$ cat config.mk
export PLATFORM = asap7
export DESIGN_NAME = dmem_arbiter_flat
export DESIGN_NICKNAME = d
export VERILOG_FILES = /design/src/rtl/dmem_arbiter_if.sv /design/src/rtl/dmem_arbiter.sv /design/src/flat_wrapper.sv
export SDC_FILE = /design/constraint.sdc
export NUM_CORES = 1
export LEC_CHECK = 0
export BUFFER_PORTS_ARGS = -buffer_cell BUFx2_ASAP7_75t_R
export CORE_MARGIN = 1
export CORE_UTILIZATION = 52
export CORNER = TC
export DETAILED_ROUTE_END_ITERATION = 10
export PLACE_DENSITY = 0.93
export SETUP_SLACK_MARGIN = 15.0
export SYNTH_ARGS = -nofsm -noshare
export SYNTH_HDL_FRONTEND = slang
export SYNTH_SLANG_ARGS = --single-unit
export TNS_END_PERCENT = 5
$ cat constraint.sdc
# times in ps, capacitances in fF
create_clock -name clk -period 629 [get_ports clk]
set_clock_uncertainty 10 [all_clocks]
set_input_delay 94.35 -clock clk [delete_from_list [all_inputs] [get_ports clk]]
set_output_delay 94.35 -clock clk [all_outputs]
set_load 1 [all_outputs]
$ cat src/rtl/dmem_arbiter_if.sv
// Bus bundle between the two requesters, the arbiter and the 16-word data memory.
interface dmem_arbiter_if #(
  parameter int DATA_W = 32,
  parameter int ADDR_W = 32
);
  logic              cpu_req;
  logic              cpu_we;
  logic [ADDR_W-1:0] cpu_addr;
  logic [DATA_W-1:0] cpu_wdata;
  logic [DATA_W-1:0] cpu_rdata;
  logic              cpu_ack;
  logic              cpu_err;

  logic              dbg_req;
  logic              dbg_we;
  logic [ADDR_W-1:0] dbg_addr;
  logic [DATA_W-1:0] dbg_wdata;
  logic [DATA_W-1:0] dbg_rdata;
  logic              dbg_ack;
  logic              dbg_err;

  logic              mem_we;
  logic              mem_re;
  logic [ADDR_W-1:0] mem_addr;
  logic [DATA_W-1:0] mem_wdata;
  logic [DATA_W-1:0] mem_rdata;
  logic              busy;

  // Arbiter side.
  modport slave (
    input  cpu_req, cpu_we, cpu_addr, cpu_wdata,
    input  dbg_req, dbg_we, dbg_addr, dbg_wdata,
    input  mem_rdata,
    output cpu_rdata, cpu_ack, cpu_err,
    output dbg_rdata, dbg_ack, dbg_err,
    output mem_we, mem_re, mem_addr, mem_wdata, busy
  );

  // Requesters plus memory side.
  modport master (
    output cpu_req, cpu_we, cpu_addr, cpu_wdata,
    output dbg_req, dbg_we, dbg_addr, dbg_wdata,
    output mem_rdata,
    input  cpu_rdata, cpu_ack, cpu_err,
    input  dbg_rdata, dbg_ack, dbg_err,
    input  mem_we, mem_re, mem_addr, mem_wdata, busy
  );
endinterface

$ cat src/rtl/dmem_arbiter.sv
// Round-robin arbiter/sequencer sharing the data memory between CPU and debug ports.
// Each access runs IDLE -> GRANT -> RESP with all outputs registered.
module dmem_arbiter #(
  parameter int DATA_W = 32,
  parameter int ADDR_W = 32,
  parameter int DEPTH  = 16
) (
  input  logic           clk,
  input  logic           reset,
  dmem_arbiter_if.slave  bus
);

  typedef enum logic [1:0] {IDLE, GRANT, RESP} state_t;

  state_t            state;
  logic              prioDbg;   // debug wins a tie when set
  logic              latDbg;
  logic              latWe;
  logic              latErr;

  logic              pickDbg;
  logic              selWe;
  logic              selOk;
  logic [ADDR_W-1:0] selAddr;
  logic [DATA_W-1:0] selWdata;

  always_comb begin
    pickDbg  = bus.dbg_req & (~bus.cpu_req | prioDbg);
    selWe    = pickDbg ? bus.dbg_we    : bus.cpu_we;
    selAddr  = pickDbg ? bus.dbg_addr  : bus.cpu_addr;
    selWdata = pickDbg ? bus.dbg_wdata : bus.cpu_wdata;
    selOk    = selAddr < ADDR_W'(DEPTH);
  end

  always_ff @(posedge clk or posedge reset) begin
    if (reset) begin
      state         <= IDLE;
      prioDbg       <= 1'b0;
      latDbg        <= 1'b0;
      latWe         <= 1'b0;
      latErr        <= 1'b0;
      bus.cpu_ack   <= 1'b0;
      bus.cpu_err   <= 1'b0;
      bus.cpu_rdata <= '0;
      bus.dbg_ack   <= 1'b0;
      bus.dbg_err   <= 1'b0;
      bus.dbg_rdata <= '0;
      bus.mem_we    <= 1'b0;
      bus.mem_re    <= 1'b0;
      bus.mem_addr  <= '0;
      bus.mem_wdata <= '0;
      bus.busy      <= 1'b0;
    end else begin
      case (state)
        IDLE: begin
          if (bus.cpu_req | bus.dbg_req) begin
            // Strobes are set up here so they are valid for the whole GRANT cycle.
            state         <= GRANT;
            bus.busy      <= 1'b1;
            latDbg        <= pickDbg;
            prioDbg       <= ~pickDbg;
            latWe         <= selWe;
            latErr        <= ~selOk;
            bus.mem_addr  <= selAddr;
            bus.mem_wdata <= selWdata;
            bus.mem_we    <= selWe & selOk;
            bus.mem_re    <= ~selWe & selOk;
          end
        end
        GRANT: begin
          state       <= RESP;
          bus.mem_we  <= 1'b0;
          bus.mem_re  <= 1'b0;
          bus.cpu_ack <= ~latDbg;
          bus.dbg_ack <= latDbg;
          bus.cpu_err <= ~latDbg & latErr;
          bus.dbg_err <= latDbg & latErr;
          if (!latWe) begin
            if (latDbg) bus.dbg_rdata <= latErr ? '0 : bus.mem_rdata;
            else        bus.cpu_rdata <= latErr ? '0 : bus.mem_rdata;
          end
        end
        RESP: begin
          state       <= IDLE;
          bus.busy    <= 1'b0;
          bus.cpu_ack <= 1'b0;
          bus.dbg_ack <= 1'b0;
          bus.cpu_err <= 1'b0;
          bus.dbg_err <= 1'b0;
        end
        default: state <= IDLE;
      endcase
    end
  end

endmodule

$ cat src/flat_wrapper.sv
// flat-port wrapper written by rule: the top's interface ports become plain ports
module dmem_arbiter_flat 
#(
  parameter int DATA_W = 32,
  parameter int ADDR_W = 32,
  parameter int DEPTH  = 16
)
  (clk, reset, bus_cpu_req, bus_cpu_we, bus_cpu_addr, bus_cpu_wdata, bus_dbg_req, bus_dbg_we, bus_dbg_addr, bus_dbg_wdata, bus_mem_rdata, bus_cpu_rdata, bus_cpu_ack, bus_cpu_err, bus_dbg_rdata, bus_dbg_ack, bus_dbg_err, bus_mem_we, bus_mem_re, bus_mem_addr, bus_mem_wdata, bus_busy);
  dmem_arbiter_if #(.DATA_W(DATA_W), .ADDR_W(ADDR_W)) bus_i ();
  input  logic clk;
  input  logic reset;
  input wire logic [$bits(bus_i.cpu_req)-1:0] bus_cpu_req;
  input wire logic [$bits(bus_i.cpu_we)-1:0] bus_cpu_we;
  input wire logic [$bits(bus_i.cpu_addr)-1:0] bus_cpu_addr;
  input wire logic [$bits(bus_i.cpu_wdata)-1:0] bus_cpu_wdata;
  input wire logic [$bits(bus_i.dbg_req)-1:0] bus_dbg_req;
  input wire logic [$bits(bus_i.dbg_we)-1:0] bus_dbg_we;
  input wire logic [$bits(bus_i.dbg_addr)-1:0] bus_dbg_addr;
  input wire logic [$bits(bus_i.dbg_wdata)-1:0] bus_dbg_wdata;
  input wire logic [$bits(bus_i.mem_rdata)-1:0] bus_mem_rdata;
  output wire logic [$bits(bus_i.cpu_rdata)-1:0] bus_cpu_rdata;
  output wire logic [$bits(bus_i.cpu_ack)-1:0] bus_cpu_ack;
  output wire logic [$bits(bus_i.cpu_err)-1:0] bus_cpu_err;
  output wire logic [$bits(bus_i.dbg_rdata)-1:0] bus_dbg_rdata;
  output wire logic [$bits(bus_i.dbg_ack)-1:0] bus_dbg_ack;
  output wire logic [$bits(bus_i.dbg_err)-1:0] bus_dbg_err;
  output wire logic [$bits(bus_i.mem_we)-1:0] bus_mem_we;
  output wire logic [$bits(bus_i.mem_re)-1:0] bus_mem_re;
  output wire logic [$bits(bus_i.mem_addr)-1:0] bus_mem_addr;
  output wire logic [$bits(bus_i.mem_wdata)-1:0] bus_mem_wdata;
  output wire logic [$bits(bus_i.busy)-1:0] bus_busy;
  assign bus_i.cpu_req = bus_cpu_req;
  assign bus_i.cpu_we = bus_cpu_we;
  assign bus_i.cpu_addr = bus_cpu_addr;
  assign bus_i.cpu_wdata = bus_cpu_wdata;
  assign bus_i.dbg_req = bus_dbg_req;
  assign bus_i.dbg_we = bus_dbg_we;
  assign bus_i.dbg_addr = bus_dbg_addr;
  assign bus_i.dbg_wdata = bus_dbg_wdata;
  assign bus_i.mem_rdata = bus_mem_rdata;
  assign bus_cpu_rdata = bus_i.cpu_rdata;
  assign bus_cpu_ack = bus_i.cpu_ack;
  assign bus_cpu_err = bus_i.cpu_err;
  assign bus_dbg_rdata = bus_i.dbg_rdata;
  assign bus_dbg_ack = bus_i.dbg_ack;
  assign bus_dbg_err = bus_i.dbg_err;
  assign bus_mem_we = bus_i.mem_we;
  assign bus_mem_re = bus_i.mem_re;
  assign bus_mem_addr = bus_i.mem_addr;
  assign bus_mem_wdata = bus_i.mem_wdata;
  assign bus_busy = bus_i.busy;
  dmem_arbiter #(.DATA_W(DATA_W), .ADDR_W(ADDR_W), .DEPTH(DEPTH)) u_core (.clk(clk), .reset(reset), .bus(bus_i));
endmodule
==> results of run 1 <==
power by group:
| part | switching [mW] | leakage, nW | internal [mW] |
|---|---|---|---|
| Sequential | 0.0261 | 23.1 | 0.319 |
| Combinational | 0.245 | 75.4 | 0.235 |
| Clock | 0.111 | 6.90 | 0.134 |
metal layers:
layer	vias up	track usage [%]	share of wire, %
M1	3312	-	-
M6	0	0	0
M2	4648	25.7	31
M5	0	4.03	5.8
M3	853	23.2	46
M4	158	6.36	18
M7	-	0	0
stage by stage:
stage	util, %	area, um2	cells
floorplan	-	115	960
global placement	65.6	136	1316
detailed placement	65.6	136	1316
CTS	68.0	141	1348
global route	68.0	141	1348
finish	68.0	141	1348
sequential cells by signal, indices dropped and copies added, names as in the netlist:
signal / flops
u_core.latWe: 1
u_core.bus.cpu_ack: 1
u_core.bus.mem_re: 1
u_core.bus.dbg_ack: 1
u_core.latDbg: 1
u_core.state: 2
u_core.bus.mem_addr: 32
u_core.bus.cpu_rdata: 32
u_core.bus.mem_we: 1
u_core.bus.busy: 1
u_core.bus.dbg_rdata: 32
u_core.bus.cpu_err: 1
u_core.prioDbg: 1
u_core.bus.mem_wdata: 32
u_core.bus.dbg_err: 1
u_core.latErr: 1
Yosys cell counts (all sizes together):
master	instances
AO21	145
INV	143
DFFASRHQN	141
AND3	67
NOR2	67
OA21	64
AND2	63
BUF	59
OR3	30
OR4	14
AOI21	5
NAND2	5
OAI21	4
AO211	2
AO22	2
OA211	2
AND4	1
AND5	1
AOI22	1
OA22	1
OR5	1
TIEHI	1
XNOR2	1
critical path: cells and delay by family (launching register included):
kind	cells	cell delay, ps
simple gates	2	66
flops	1	79
compound gates	2	98
buf+inv	1	84
layout make-up:
type / instances / share of cell area, %
Clock buffer: 20 / 2.71
Clock inverter: 12 / 0.756
Inverter: 143 / 4.51
Multi-Input combinational cell: 476 / 31.3
Sequential cell: 141 / 38.0
Tap cell: 106 / 2.20
Tie cell: 141 / 4.38
Timing Repair Buffer: 309 / 16.1
path summary, 6_finish.rpt:
| check | cells past startpoint | to | from | slack [ps] |
|---|---|---|---|---|
| max | 5 | u_core.bus.mem_addr[18] | u_core.state[0] | 256 |
| min | 2 | u_core.bus.mem_wdata[8] | reset | 34 |
| max reg2reg | 5 | u_core.bus.mem_addr[18] | u_core.state[0] | 256 |
| min reg2reg | 1 | u_core.bus.mem_addr[14] | u_core.bus.mem_addr[14] | 49 |
| max in group asynchronous | 3 | u_core.bus.mem_addr[6] | reset | 412 |
| min in group clk | 3 | u_core.bus.mem_re | bus_cpu_we | 35 |
logic make-up after synthesis:
logic type	count (synthesis)	share of synthesized area (%)
AO/OA/AOI/OAI	226	19.7
XOR/XNOR	1	0.147
buffers and inverters	202	10.8
flip-flops	141	48.9
other	1	0.0400
AND/OR/NAND/NOR	249	20.4
==> flow_summary.json, run 1 <==
{
  "grt_use_total_pct": 12.0,
  "arrival_ps": 426,
  "overflow": 0,
  "finalCritPeriodShare_pct": 59.3,
  "worstSetupStartpointType": "flop",
  "cts_tree": "built",
  "wire_per_inst_um": 1.99,
  "antenna_cells": 0,
  "grt_start_max_net_pins": 95,
  "synth-seq-area-share_pct": 48.9,
  "timing.critical_path.mode_cell": "OA21x2",
  "avgSynthCellArea_um2": 0.133,
  "end_kind": "flop",
  "critPathMaxFanout": 69,
  "routed_via_density": 6.66,
  "crit_chain": "OA21x2 > NAND2x2 > BUFx3 > OR3x1 > OA21x2",
  "hp-class": "in2async",
  "regArea_um2": 53.5,
  "worst_pin_slew_ps": 255,
  "die_w_um": 16.5,
  "fmaxAchievable_ghz": 2.68,
  "final_common_cell": "BUFx2",
  "port_buffers": 300,
  "htree_levels": 4,
  "ioPinCount": 301,
  "p_total_mw": 1.07,
  "wirelength_um": 2690,
  "clock-sinks": 141,
  "syn2layout_area_growth_pct": 28.7,
  "hold_viol_final": 0,
  "dpl.hpwl_um": 2010,
  "slew_viol_final": 0,
  "postCtsSetupRepairBufs": 0,
  "cts_buffer_depth": 2,
  "gp_congestion": 0.570,
  "start_util_pct": 52.8,
  "layout_common_cells": "BUFx2, AO21x1, DFFASRHQNx1, TIEHIx1, INVx1",
  "finalWorstSetupSlack_ps": 256,
  "cap_viol_max_count": 0,
  "worstSetupPathType": "reg2reg",
  "wl_m4_um": 481,
  "route.m3.wl_um": 1230,
  "synth_top_cell_area_share_pct": 48.9,
  "ant_nets": 0,
  "synthCells": 820,
  "drive_above_1_share_pct": 38.9,
  "yosys.cell_types.count": 30,
  "insertion_delay_ps": 83,
  "clkTransAtPathRegs_ps": 15,
  "powerDensity_nw_per_um2": 7610,
  "wl_m2_um": 822,
  "die_area_um2": 272,
  "vias": 8971,
  "die_h_um": 16.5,
  "yosysWarnings": 1,
  "rows": 53,
  "cts_hold_buffers": 0,
  "numCtsBuffers": 17,
  "synth-seq-cells": 141,
  "leakagePower_nw": 105,
  "ctsRootBufferMaster": "BUFx4",
  "synth_top_cell_by_area": "DFFASRHQNx1",
  "pre_cts_ws_ps": 220,
  "setup_violations": 0,
  "nFillCells": 1052,
  "fin_nets": 1395,
  "multi_input_area_um2": 44.1,
  "slew_headroom_pct": 20.2,
  "setup_tns_ps": 0,
  "synth_area_um2": 109,
  "synth_area_leaders": "DFFASRHQNx1, AO21x1, OA21x2",
  "cts.repair.resized": 0,
  "critical_path.slowest_cell": "BUFx3",
  "coreArea_um2": 207,
  "status": "complete, no violations",
  "drc": 0,
  "drt_iter0_markers": 111,
  "max_stage_delay_ps": 84,
  "period_needed_ps": 373,
  "peakVddDrop_v": 0.00299,
  "required_ps": 682,
  "grt_pass1_vias": 8557,
  "whs_ps": 33.5,
  "grt_pass1_wl_um": 4180,
  "rsz0062_at_grt": "false",
  "first_pass_iters": 4
}
No activity file was read; power rests on OpenSTA's default activity.
==> inputs of run 2 (changes only) <==
==> constraint.sdc (replaced) <==
# times in ps, capacitances in fF
create_clock -name clk -period 390 [get_ports clk]
set_clock_uncertainty 10 [all_clocks]
set_input_delay 58.5 -clock clk [delete_from_list [all_inputs] [get_ports clk]]
set_output_delay 58.5 -clock clk [all_outputs]
set_load 1 [all_outputs]
==> run 2 against run 1 <==
Compared with the run above: critical path type unchanged; sequential cell count is the same; worst setup slack lost 200 ps; critical path depth fell by 1.
==> flow_summary.json, run 2 (same netlist as run 1, synthesis figures left out) <==
{
  "status": "complete, no violations",
  "rsz0062_at_grt": "false",
  "timing.critical_path.mode_cell": "BUFx3",
  "routed_via_density": 6.56,
  "peakVddDrop_v": 0.00680,
  "drive_above_1_share_pct": 40.4,
  "antenna_cells": 0,
  "final_common_cell": "BUFx2",
  "critPathMaxFanout": 69,
  "grt_pass1_vias": 8496,
  "dpl.hpwl_um": 2040,
  "vias": 9057,
  "numCtsBuffers": 17,
  "start_util_pct": 52.8,
  "cts.repair.resized": 0,
  "cts_tree": "built",
  "ioPinCount": 301,
  "fin_nets": 1428,
  "clock-sinks": 141,
  "clkTransAtPathRegs_ps": 17,
  "wirelength_um": 2700,
  "grt_use_total_pct": 11.9,
  "finalCritPeriodShare_pct": 85.0,
  "insertion_delay_ps": 84,
  "ant_nets": 0,
  "fmaxAchievable_ghz": 3.02,
  "required_ps": 442,
  "worstSetupStartpointType": "flop",
  "crit_chain": "BUFx3 > NAND2x2 > BUFx3 > OA21x2",
  "cap_viol_max_count": 0,
  "hp-class": "in2reg",
  "coreArea_um2": 207,
  "die_area_um2": 272,
  "syn2layout_area_growth_pct": 31.7,
  "gp_congestion": 0.587,
  "place_inst": 1324,
  "port_buffers": 300,
  "leakagePower_nw": 109,
  "p_total_mw": 1.75,
  "period_needed_ps": 332,
  "drc": 0,
  "overflow": 0,
  "arrival_ps": 383,
  "rows": 53,
  "worst_pin_slew_ps": 220,
  "max_stage_delay_ps": 67,
  "layout_common_cells": "BUFx2, AO21x1, DFFASRHQNx1, TIEHIx1, INVx1",
  "critical_path.slowest_cell": "DFFASRHQNx1",
  "powerDensity_nw_per_um2": 12100,
  "drt_iter0_markers": 180,
  "worstSetupPathType": "reg2reg",
  "htree_levels": 4,
  "first_pass_iters": 5,
  "slew_headroom_pct": 31.4,
  "cts_buffer_depth": 2,
  "die_w_um": 16.5,
  "hold_viol_final": 0,
  "instances_no_fill": 1380,
  "ctsRootBufferMaster": "BUFx4",
  "slew_viol_final": 0,
  "end_kind": "flop",
  "die_h_um": 16.5,
  "grt_pass1_wl_um": 4130,
  "wire_per_inst_um": 1.96,
  "setup_tns_ps": 0,
  "setup_violations": 0,
  "grt_start_max_net_pins": 70
}
## run 2: cell types whose count changed in the layout (fill, tap and decap cells not counted)
cell	previous run	this run
BUFx2	301	325
INVx5	4	0
INVx4	3	7
BUFx6f	1	4
INVx3	5	1
BUFx3	8	13
BUFx8	1	2
CKINVDCx5p33	0	2
BUFx10	17	18
## run 2: worst paths after layout
check,from,endpoint,slack [ps],cells past startpoint
worst max-delay path,u_core.state[1],u_core.bus.mem_wdata[1],58,4
worst max register to register,u_core.state[1],u_core.bus.mem_wdata[1],58,4
worst min register to register,u_core.bus.mem_addr[14],u_core.bus.mem_addr[14],48,1
worst min-delay path,bus_mem_rdata[11],u_core.bus.cpu_rdata[11],3,3
max in group asynchronous,reset,u_core.bus.dbg_rdata[18],237,4
min in group asynchronous,reset,u_core.bus.mem_wdata[11],9,3
## run 2: critical path, delay by kind of cell (launching register included)
family                 cells  cell delay (ps)
AO/OA/AOI/OAI              1               52
buffers and inverters      2              109
flip-flops                 1               67
AND/OR/NAND/NOR            1               23
## run 2: per-stage QoR
step / cell area [um2] / setup WS [ps] / hold slack (ps) / util [%]
CTS: 142 / 70.3 / 0.788 / 68.7
global placement: 137 / 78.9 / 48.2 / 66.0
global route: 144 / 58.5 / 0.0566 / 69.5
detailed placement: 137 / 75.4 / 48.7 / 66.0
finish: 144 / 58.4 / 2.88 / 69.5
floorplan: 115 / 135 / 46.0 / -
## run 2: routing by layer
metal  wire, um  vias to the layer above  GRT usage (%)
M7            0                        -              0
M6            0                        0              0
M5          130                        0           3.37
M4          493                      154           6.26
M3         1290                      846           23.7
M2          789                     4680           25.3
M1            -                     3377              -
## run 2: cell type report
cell class	count	area, um2
Timing Repair Buffer	342	25.4
Multi-Input combinational cell	476	44.1
Inverter	143	6.34
Tie cell	141	6.17
Tap cell	106	3.09
Clock inverter	10	1.36
Sequential cell	141	53.5
Fill cell	1021	63.1
Clock buffer	21	4.13
## run 2: where the power goes
| part | internal, mW | leakage (nW) | switching (mW) |
|---|---|---|---|
| Combinational | 0.389 | 78.7 | 0.393 |
| Clock | 0.231 | 7.25 | 0.179 |
| Sequential | 0.514 | 23.1 | 0.0419 |
| Total | 1.13 | 109 | 0.614 |
## run 2: repair_timing
| action | CTS | global route |
|---|---|---|
| setup buffers | 0 | 0 |
| hold buffers | 2 | 23 |
| hold endpoints to repair | 13 | 34 |
==> inputs of run 3 (changes only) <==
--- a/config.mk
+++ b/config.mk
@@ -6,6 +6,7 @@
 export NUM_CORES = 1
 export LEC_CHECK = 0
 export BUFFER_PORTS_ARGS = -buffer_cell BUFx2_ASAP7_75t_R
+export CORE_ASPECT_RATIO = 0.8
 export CORE_MARGIN = 1
 export CORE_UTILIZATION = 52
 export CORNER = TC
==> run 3 against run 2 <==
Compared with the run above: routed wire length grew 5.3%; core utilization grew 0.74 points; via count grew 2.2%; critical endpoint is now u_core.latWe; first-iteration DRC count grew 33%; clock power shrank 3%; cell area is essentially flat; worst hold slack gained 1.6 ps; critical path depth grew 1; clock-buffer cell count shrank 3.
==> flow_summary.json, run 3 (same netlist as run 1, synthesis figures left out) <==
{
  "status": "complete, no violations",
  "insertion_delay_ps": 83,
  "die_w_um": 18.2,
  "worstSetupStartpointType": "flop",
  "ant_nets": 0,
  "routed_via_density": 6.74,
  "p_clk_share_pct": 22.8,
  "layout_common_cells": "BUFx2, AO21x1, DFFASRHQNx1, TIEHIx1, INVx1",
  "wirelength_um": 2850,
  "end_kind": "flop",
  "dpl.hpwl_um": 2110,
  "hp-class": "in2reg",
  "grt_start_max_net_pins": 70,
  "switching_power_uw": 630,
  "critPathMaxFanout": 38,
  "cpLargestDelayFamily": "simple AND/OR/NAND/NOR gates",
  "required_ps": 443,
  "cts_tree": "built",
  "overflow": 0,
  "numCtsBuffers": 17,
  "drt_iter0_markers": 240,
  "ctsRootBufferMaster": "BUFx4",
  "die_h_um": 15.0,
  "finalCritPeriodShare_pct": 85.4,
  "slew_headroom_pct": 45.4,
  "fmaxAchievable_ghz": 3.00,
  "rsz0062_at_grt": "false",
  "drive_above_1_share_pct": 40.7,
  "p_total_mw": 1.74,
  "grt_pass1_vias": 8374,
  "power_frac_comb_pct": 45.1,
  "nFillCells": 947,
  "whs_ps": 4.45,
  "design_area_um2": 144,
  "swShare_pct": 36.2,
  "clock-sinks": 141,
  "gp_congestion": 0.567,
  "vias": 9256,
  "worstSetupPathType": "reg2reg",
  "p_int_mw": 1.11,
  "wire_per_inst_um": 2.07,
  "drc": 0,
  "port_buffers": 300,
  "cap_viol_max_count": 0,
  "grt_use_total_pct": 12.4,
  "slew_viol_final": 0,
  "critical_path.slowest_cell": "DFFASRHQNx1",
  "period_needed_ps": 333,
  "cts_hold_buffers": 6,
  "pre_cts_ws_ps": 58.8,
  "grt_pass1_wl_um": 4310,
  "syn2layout_area_growth_pct": 31.7,
  "first_pass_iters": 4,
  "coreArea_um2": 205,
  "hold_viol_final": 0,
  "setup_violations": 0,
  "p_seq_share_pct": 32.0,
  "placed_area_um2": 136,
  "powerDensity_nw_per_um2": 12100,
  "worst_pin_slew_ps": 175,
  "rows": 47,
  "peakVddDrop_v": 0.00572,
  "fin_nets": 1433,
  "fin_util_pct": 70.3,
  "antenna_cells": 0,
  "cts.repair.resized": 0,
  "setup_tns_ps": 0,
  "start_util_pct": 53.4,
  "final_common_cell": "BUFx2",
  "place_inst": 1310,
  "leakagePower_nw": 109,
  "instances_no_fill": 1374,
  "path_buf_inv": 1,
  "cts_buffer_depth": 2,
  "max_stage_delay_ps": 73,
  "htree_levels": 4,
  "postCtsSetupRepairBufs": 0,
  "die_area_um2": 273,
  "arrival_ps": 386,
  "finalWorstSetupSlack_ps": 57.1,
  "clkTransAtPathRegs_ps": 16,
  "crit_chain": "NAND2x1 > BUFx3 > AND3x1 > AO21x1 > OA21x2",
  "ioPinCount": 301
}
[run 3: cell types whose count changed in the layout (fill, tap and decap cells not counted), sizes merged]
cell	before	now
BUF	363	365
INV	151	155
[run 3: layout make-up]
type | instances | area (um2) | area share (%)
Clock inverter | 14 | 1.76 | 1.23
Clock buffer | 18 | 3.54 | 2.46
Multi-Input combinational cell | 476 | 44.1 | 30.6
Tie cell | 141 | 6.17 | 4.28
Tap cell | 94 | 2.74 | 1.90
Inverter | 143 | 6.34 | 4.40
Sequential cell | 141 | 53.5 | 37.1
Timing Repair Buffer | 347 | 25.9 | 18.0
[run 3: metal layers]
| metal | wire (um) | track usage, % | vias up |
|---|---|---|---|
| M6 | 0 | 0 | 0 |
| M1 | - | - | 3388 |
| M2 | 836 | 27.2 | 4753 |
| M4 | 594 | 7.87 | 154 |
| M3 | 1290 | 23.3 | 961 |
| M5 | 120 | 3.24 | 0 |
| M7 | 0 | 0 | - |
[run 3: path summary, 6_finish.rpt]
check                                        startpoint                  endpoint  slack, ps  depth (start not counted)
worst max-delay path                     u_core.prioDbg              u_core.latWe         57                          5
worst min-delay path                  bus_mem_rdata[17]  u_core.bus.dbg_rdata[17]          4                          3
worst max register to register           u_core.prioDbg              u_core.latWe         57                          5
worst min register to register  u_core.bus.mem_addr[14]   u_core.bus.mem_addr[14]         48                          1
min in group asynchronous                         reset  u_core.bus.dbg_rdata[22]         12                          3
max in group asynchronous                         reset            u_core.prioDbg        229                          4
[run 3: worst reg2reg max path: cells and delay by family (launching register included)]
kind | cells | stage delay [ps]
buffers and inverters | 1 | 72
DFF | 1 | 73
AOI/OAI and AO/OA | 2 | 44
and+or+nand+nor | 2 | 114
[run 3: power groups by stage]
stage,sequential [mW],combinational (mW),clock (mW)
2_1_floorplan,0.559,0.607,0
3_3_place_gp,0.563,0.770,0
3_5_place_dp,0.566,0.776,0
4_1_cts,0.558,0.780,0.400
5_1_grt,0.562,0.824,0.413
6_report,0.557,0.785,0.397
